**src/rtl/m68k_bus_initiator.sv**
```systemverilog
// 68000-style bus master: runs one asynchronous bus cycle (S0-S7) per request.
// It waits on DTACK and reports completion, bus error, timeout or illegal byte enables.
module m68k_bus_initiator #(
    parameter int TIMEOUT = 255,
    parameter int TOW     = 8
) (
    input  logic        CLK,
    input  logic        RST,
    input  logic        req,
    input  logic        req_rw,
    input  logic [22:0] req_addr,
    input  logic [1:0]  req_be,
    input  logic [15:0] req_wdata,
    output logic        busy,
    output logic        done,
    output logic        err,
    output logic [15:0] rdata,
    output logic [22:0] A_o,
    output logic        addr_oe,
    input  logic [15:0] D_i,
    output logic [15:0] D_o,
    output logic        D_oe,
    output logic        _AS,
    output logic        _UDS,
    output logic        _LDS,
    output logic        RW,
    input  logic        _DTACK,
    input  logic        _BERR
);

    typedef enum logic [3:0] {IDLE, S0, S1, S2, S3, S4, S5, S6, S7} state_t;

    state_t         state, nxt_state;
    logic [TOW-1:0] wait_cnt, nxt_cnt;
    logic           abort, nxt_abort;
    logic           rw_q, nxt_rw;
    logic [1:0]     be_q, nxt_be;
    logic [22:0]    nxt_addr;
    logic [15:0]    nxt_wdata, nxt_rdata;
    logic           dtack_s, berr_s;
    logic           live, strobe_win;
    logic           nxt_busy, nxt_done, nxt_err, nxt_addr_oe, nxt_d_oe;
    logic           nxt_as, nxt_uds, nxt_lds, nxt_rw_pin;

    // Next-state logic; bus outputs are decoded from the next state so that every
    // pin comes straight off a flop and cannot glitch.
    always_comb begin
        nxt_state = state;
        nxt_cnt   = wait_cnt;
        nxt_abort = abort;
        nxt_rw    = rw_q;
        nxt_be    = be_q;
        nxt_addr  = A_o;
        nxt_wdata = D_o;
        nxt_rdata = rdata;

        case (state)
            IDLE: begin
                if (req) begin
                    nxt_be    = req_be;
                    nxt_abort = (req_be == 2'b00);
                    nxt_cnt   = '0;
                    if (req_be != 2'b00) begin
                        nxt_rw    = req_rw;
                        nxt_addr  = req_addr;
                        nxt_wdata = req_wdata;
                        nxt_state = S0;
                    end else begin
                        nxt_state = S7;
                    end
                end
            end
            S0: nxt_state = S1;
            S1: nxt_state = S2;
            S2: nxt_state = S3;
            S3: nxt_state = S4;
            // A timeout drains through S5/S6 so its done lands where an acknowledge
            // after TIMEOUT wait states would have put it.
            S4: begin
                if (!berr_s) begin
                    nxt_state = S7;
                    nxt_abort = 1'b1;
                end else if (!dtack_s) begin
                    nxt_state = S5;
                end else if (wait_cnt == TOW'(TIMEOUT)) begin
                    nxt_state = S5;
                    nxt_abort = 1'b1;
                end else begin
                    nxt_cnt = wait_cnt + 1'b1;
                end
            end
            S5: nxt_state = S6;
            S6: begin
                nxt_state = S7;
                if (rw_q && !abort) begin
                    nxt_rdata = D_i;
                end
            end
            S7:      nxt_state = IDLE;
            default: nxt_state = IDLE;
        endcase

        live        = (nxt_state != IDLE) && (nxt_be != 2'b00);
        strobe_win  = nxt_rw ? (nxt_state inside {S2, S3, S4, S5, S6})
                             : (nxt_state inside {S4, S5, S6});
        nxt_busy    = (nxt_state != IDLE);
        nxt_done    = (nxt_state == S7);
        nxt_err     = (nxt_state == S7) && nxt_abort;
        nxt_addr_oe = live;
        nxt_rw_pin  = live ? nxt_rw : 1'b1;
        nxt_as      = !(live && (nxt_state inside {S2, S3, S4, S5, S6}));
        nxt_uds     = !(live && strobe_win && nxt_be[1]);
        nxt_lds     = !(live && strobe_win && nxt_be[0]);
        nxt_d_oe    = live && !nxt_rw && (nxt_state inside {S3, S4, S5, S6, S7});
    end

    always_ff @(posedge CLK or posedge RST) begin
        if (RST) begin
            state    <= IDLE;
            wait_cnt <= '0;
            abort    <= 1'b0;
            rw_q     <= 1'b1;
            be_q     <= 2'b00;
            dtack_s  <= 1'b1;
            berr_s   <= 1'b1;
            A_o      <= '0;
            D_o      <= '0;
            rdata    <= '0;
            busy     <= 1'b0;
            done     <= 1'b0;
            err      <= 1'b0;
            addr_oe  <= 1'b0;
            D_oe     <= 1'b0;
            _AS      <= 1'b1;
            _UDS     <= 1'b1;
            _LDS     <= 1'b1;
            RW       <= 1'b1;
        end else begin
            state    <= nxt_state;
            wait_cnt <= nxt_cnt;
            abort    <= nxt_abort;
            rw_q     <= nxt_rw;
            be_q     <= nxt_be;
            dtack_s  <= _DTACK;
            berr_s   <= _BERR;
            A_o      <= nxt_addr;
            D_o      <= nxt_wdata;
            rdata    <= nxt_rdata;
            busy     <= nxt_busy;
            done     <= nxt_done;
            err      <= nxt_err;
            addr_oe  <= nxt_addr_oe;
            D_oe     <= nxt_d_oe;
            _AS      <= nxt_as;
            _UDS     <= nxt_uds;
            _LDS     <= nxt_lds;
            RW       <= nxt_rw_pin;
        end
    end

endmodule

```
**config.mk**
```make
export PLATFORM = asap7
export DESIGN_NAME = m68k_bus_initiator
export DESIGN_NICKNAME = d
export VERILOG_FILES = /design/src/rtl/m68k_bus_initiator.sv
export SDC_FILE = /design/constraint.sdc
export NUM_CORES = 1
export LEC_CHECK = 0
export BUFFER_PORTS_ARGS = -buffer_cell BUFx2_ASAP7_75t_R
export CAP_MARGIN = 20
export CORE_UTILIZATION = 45
export CORNER = TC
export DETAILED_ROUTE_END_ITERATION = 10
export HOLD_SLACK_MARGIN = 3.0
export PLACE_DENSITY_LB_ADDON = 0.2
export REMOVE_ABC_BUFFERS = 1
export SLEW_MARGIN = 30
export SYNTH_ARGS = -nofsm -noshare
export SYNTH_HDL_FRONTEND = slang
export SYNTH_SLANG_ARGS = --single-unit
```
**constraint.sdc**
```tcl
# times in ps, capacitances in fF
create_clock -name CLK -period 435 [get_ports CLK]
set_clock_uncertainty 10 [all_clocks]
set_input_delay 21.75 -clock CLK [delete_from_list [all_inputs] [get_ports CLK]]
set_output_delay 21.75 -clock CLK [all_outputs]
set_load 1 [all_outputs]
```
==> flow_summary.rst <==
.. list-table::
   :header-rows: 1

   * - Metric
     - Value
   * - P&R area growth vs syn
     - 51.9%
   * - DRT M2 WL
     - 440 um
   * - Endpoint kind of the worst setup timing path
     - flop
   * - Flip-flop and latch count after synthesis
     - 81
   * - Peak supply drop
     - 9.07 mV
   * - Final weighted congestion in routability-driven placement
     - 0.569
   * - Req. time, crit path
     - 472 ps
   * - Total of max-cap violations
     - 0
   * - Synthesized area
     - 55.5 um^2
   * - Unrepaired setup endpoints after global routing
     - false
   * - Commonest non-fill, non-tap cell in the layout
     - BUFx2_ASAP7_75t_R
   * - Highest achievable clock rate
     - 2970 MHz
   * - Clock transition at path regs
     - 24 ps
   * - Antenna Diode Count
     - 0
   * - Largest net degree at the start of global routing
     - 57
   * - Gr ovfl total
     - 0
   * - Antenna violation net count after detailed routing
     - 0
   * - TritonCTS clock tree
     - done
   * - Die width
     - 13.1 um
   * - TritonRoute pass-1 iters
     - 4
   * - Share of layout cells above drive strength 1
     - 53.8%
   * - Final setup fails
     - 0
   * - Number of cells traversed by the worst register-to-register path
     - 6
   * - Primary flip-flop cell chosen by synthesis mapping
     - DFFASRHQNx1_ASAP7_75t_R
   * - Proportion of synthesized flip-flops having asynchronous set or reset
     - 100%
   * - Drc violations
     - 0
   * - Leading cell types in the layout, fill and taps excluded
     - BUFx2_ASAP7_75t_R, DFFASRHQNx1_ASAP7_75t_R, TIEHIx1_ASAP7_75t_R
   * - Leakage power of the design
     - 59.6 nW
   * - CTS Buf Count
     - 9
   * - Final count of hold timing violations
     - 0
   * - Total non-filler cell area in the finished layout
     - 84.3 um^2
   * - Number of standard-cell rows in the floorplan
     - 40
   * - Filler Cells Inserted
     - 572
   * - Final count of pins violating max slew
     - 0
   * - Final worst path period share
     - 77.5%
   * - 1st-iter DRT viols
     - 112
   * - Longest Clk Path Bufs
     - 2
   * - Dominant cells by area after synthesis
     - DFFASRHQNx1_ASAP7_75t_R, OA21x2_ASAP7_75t_R, AO21x1_ASAP7_75t_R
   * - Length of routed M4 wiring
     - 138 um
   * - Post-synth cell types
     - 37
   * - Critical path launch point type
     - flop
   * - Post-route insts no fill
     - 839
   * - Die outline height
     - 13.1 um
   * - Worst setup timing slack at the placement stage
     - 113 ps
   * - Net count, final
     - 817
   * - Via count normalized by instance count
     - 5.80
   * - Leading area contributor after synthesis
     - DFFASRHQNx1_ASAP7_75t_R
   * - Setup WS post-layout
     - 98.1 ps
   * - Detailed placer's ending HPWL
     - 837 um
   * - Clk Latency, worst-skew pair
     - 63 ps
   * - Via total after detailed routing
     - 4863
   * - Count of placed standard cells including taps
     - 645
   * - Proportion of synthesized chip area in sequential cells
     - 55.3%
   * - Instance area at placement
     - 69.3 um^2
   * - Root Buffer Master
     - BUFx4_ASAP7_75t_R
   * - Power density cells
     - 13700 nW/um^2
   * - Classification of the worst-slack hold path
     - input port to async pin
   * - Sum of internal, switching and leakage power
     - 1.15 mW
   * - Overall routed net length
     - 1290 um
   * - Initial core utilization
     - 46.4%
   * - Run status
     - finished clean
   * - Number of global-route vias before repair
     - 4528
   * - Data arrival time of the worst path
     - 374 ps
   * - Count of input and output buffers
     - 126
   * - Total number of H-tree levels
     - 3
   * - All-layer global routing usage
     - 9.07%
   * - Final hold slack
     - 4.92 ps
   * - Top routing layer in use
     - M5
   * - Die ar.
     - 172 um^2
   * - Actual transition at the worst max-transition pin
     - 137 ps
   * - Post-Syn Area per Cell
     - 0.148 um^2
   * - Core Footprint
     - 120 um^2
   * - I/O pin cnt
     - 127
   * - Yosys warnings
     - 1
   * - Average routed wire per standard cell
     - 1.54 um
   * - Global-route wire length before repair
     - 2020 um
   * - Total clock sinks
     - 81
   * - Post-synthesis cell count
     - 374
   * - Min Clock Period, post-route
     - 337 ps
   * - Start-to-end type of the worst setup path
     - flop to flop
   * - Tightest slew margin relative to the limit
     - 57.1%
   * - Area share of the leading cell type in the synthesized netlist
     - 55.3%
   * - M3 wirelength from detailed routing
     - 647 um
   * - Critical path fanouts, max
     - 39
metrics by stage:
stage	utilization (%)	setup TNS, ps
2_1_floorplan	-	-3725
6_report	70.5	0
5_1_grt	70.5	0
3_5_place_dp	58.0	0
3_3_place_gp	58.0	0
4_1_cts	67.7	0
where the power goes:
part           internal, mW  switching, mW  total (mW)
Clock                0.0766         0.0752       0.152
Combinational         0.347          0.267       0.614
Sequential            0.343         0.0415       0.385
Total                 0.767          0.383        1.15
path summary, 6_finish.rpt:
| check | startpoint | endpoint | slack, ps |
|---|---|---|---|
| max | state[2] | A_o[10] | 98 |
| min | RST | D_oe | 5 |
| max reg2reg | state[2] | A_o[10] | 98 |
| min reg2reg | wait_cnt[7] | wait_cnt[7] | 49 |
| max in group asynchronous | RST | rdata[4] | 298 |
| min in group CLK | D_i[10] | rdata[10] | 6 |
final cells by class:
| class | instances | area (um^2) | share of cell area (%) |
|---|---|---|---|
| clock inverters | 2 | 0.204 | 0.242 |
| well taps | 80 | 2.33 | 2.77 |
| flip-flops and latches | 81 | 30.7 | 36.4 |
| tie cells | 81 | 3.54 | 4.20 |
| repair buffers | 313 | 23.1 | 27.4 |
| inverters | 80 | 3.59 | 4.26 |
| multi-input cells | 188 | 19.1 | 22.6 |
| clock buffers | 14 | 1.75 | 2.08 |
cells in the mapped netlist (3+ instances only):
| library cell | count |
|---|---|
| NOR2x1_ASAP7_75t_R | 9 |
| INVx1_ASAP7_75t_R | 79 |
| OA21x2_ASAP7_75t_R | 55 |
| XNOR2x2_ASAP7_75t_R | 3 |
| AND2x2_ASAP7_75t_R | 7 |
| DFFASRHQNx1_ASAP7_75t_R | 81 |
| AOI21x1_ASAP7_75t_R | 7 |
| BUFx3_ASAP7_75t_R | 8 |
| OA211x2_ASAP7_75t_R | 4 |
| OR3x1_ASAP7_75t_R | 3 |
| AND3x1_ASAP7_75t_R | 6 |
| NAND2x1_ASAP7_75t_R | 23 |
| AO21x1_ASAP7_75t_R | 46 |
| BUFx2_ASAP7_75t_R | 13 |
cells by family after synthesis:
logic type	after synthesis	synth area share (%)
AND/OR/NAND/NOR	63	11.0
buffers and inverters	104	10.2
other	1	0.0788
AO/OA/AOI/OAI	122	22.5
flip-flops	81	55.3
XOR/XNOR	3	0.867
sequential cells by signal (all words and copies together), names as in the netlist, 2 cells and up:
register  count
A_o          23
D_o          16
be_q          2
rdata        16
state         3
wait_cnt      8
layer usage:
metal	global-route usage, %	vias to the layer above
M2	19.6	2584
M6	0	0
M3	19.0	332
M1	-	1869
M5	3.03	0
M4	2.94	78
M7	0	-
worst max-delay path, cell delays in order (launching register included):
cell and delay (ps):
DFFASRHQNx1_ASAP7_75t_R 91, AND5x1_ASAP7_75t_R 42, BUFx3_ASAP7_75t_R 32, NAND2x1_ASAP7_75t_R 21, BUFx3_ASAP7_75t_R 50, OA21x2_ASAP7_75t_R 40, BUFx2_ASAP7_75t_R 18
repair_timing:
action                                 4_1_cts  5_1_grt
setup buffers                                0        0
resized for setup                            0        0
hold buffers                               133       45
endpoints found under the hold margin       87       44
Power figures use the tool's default switching activity.
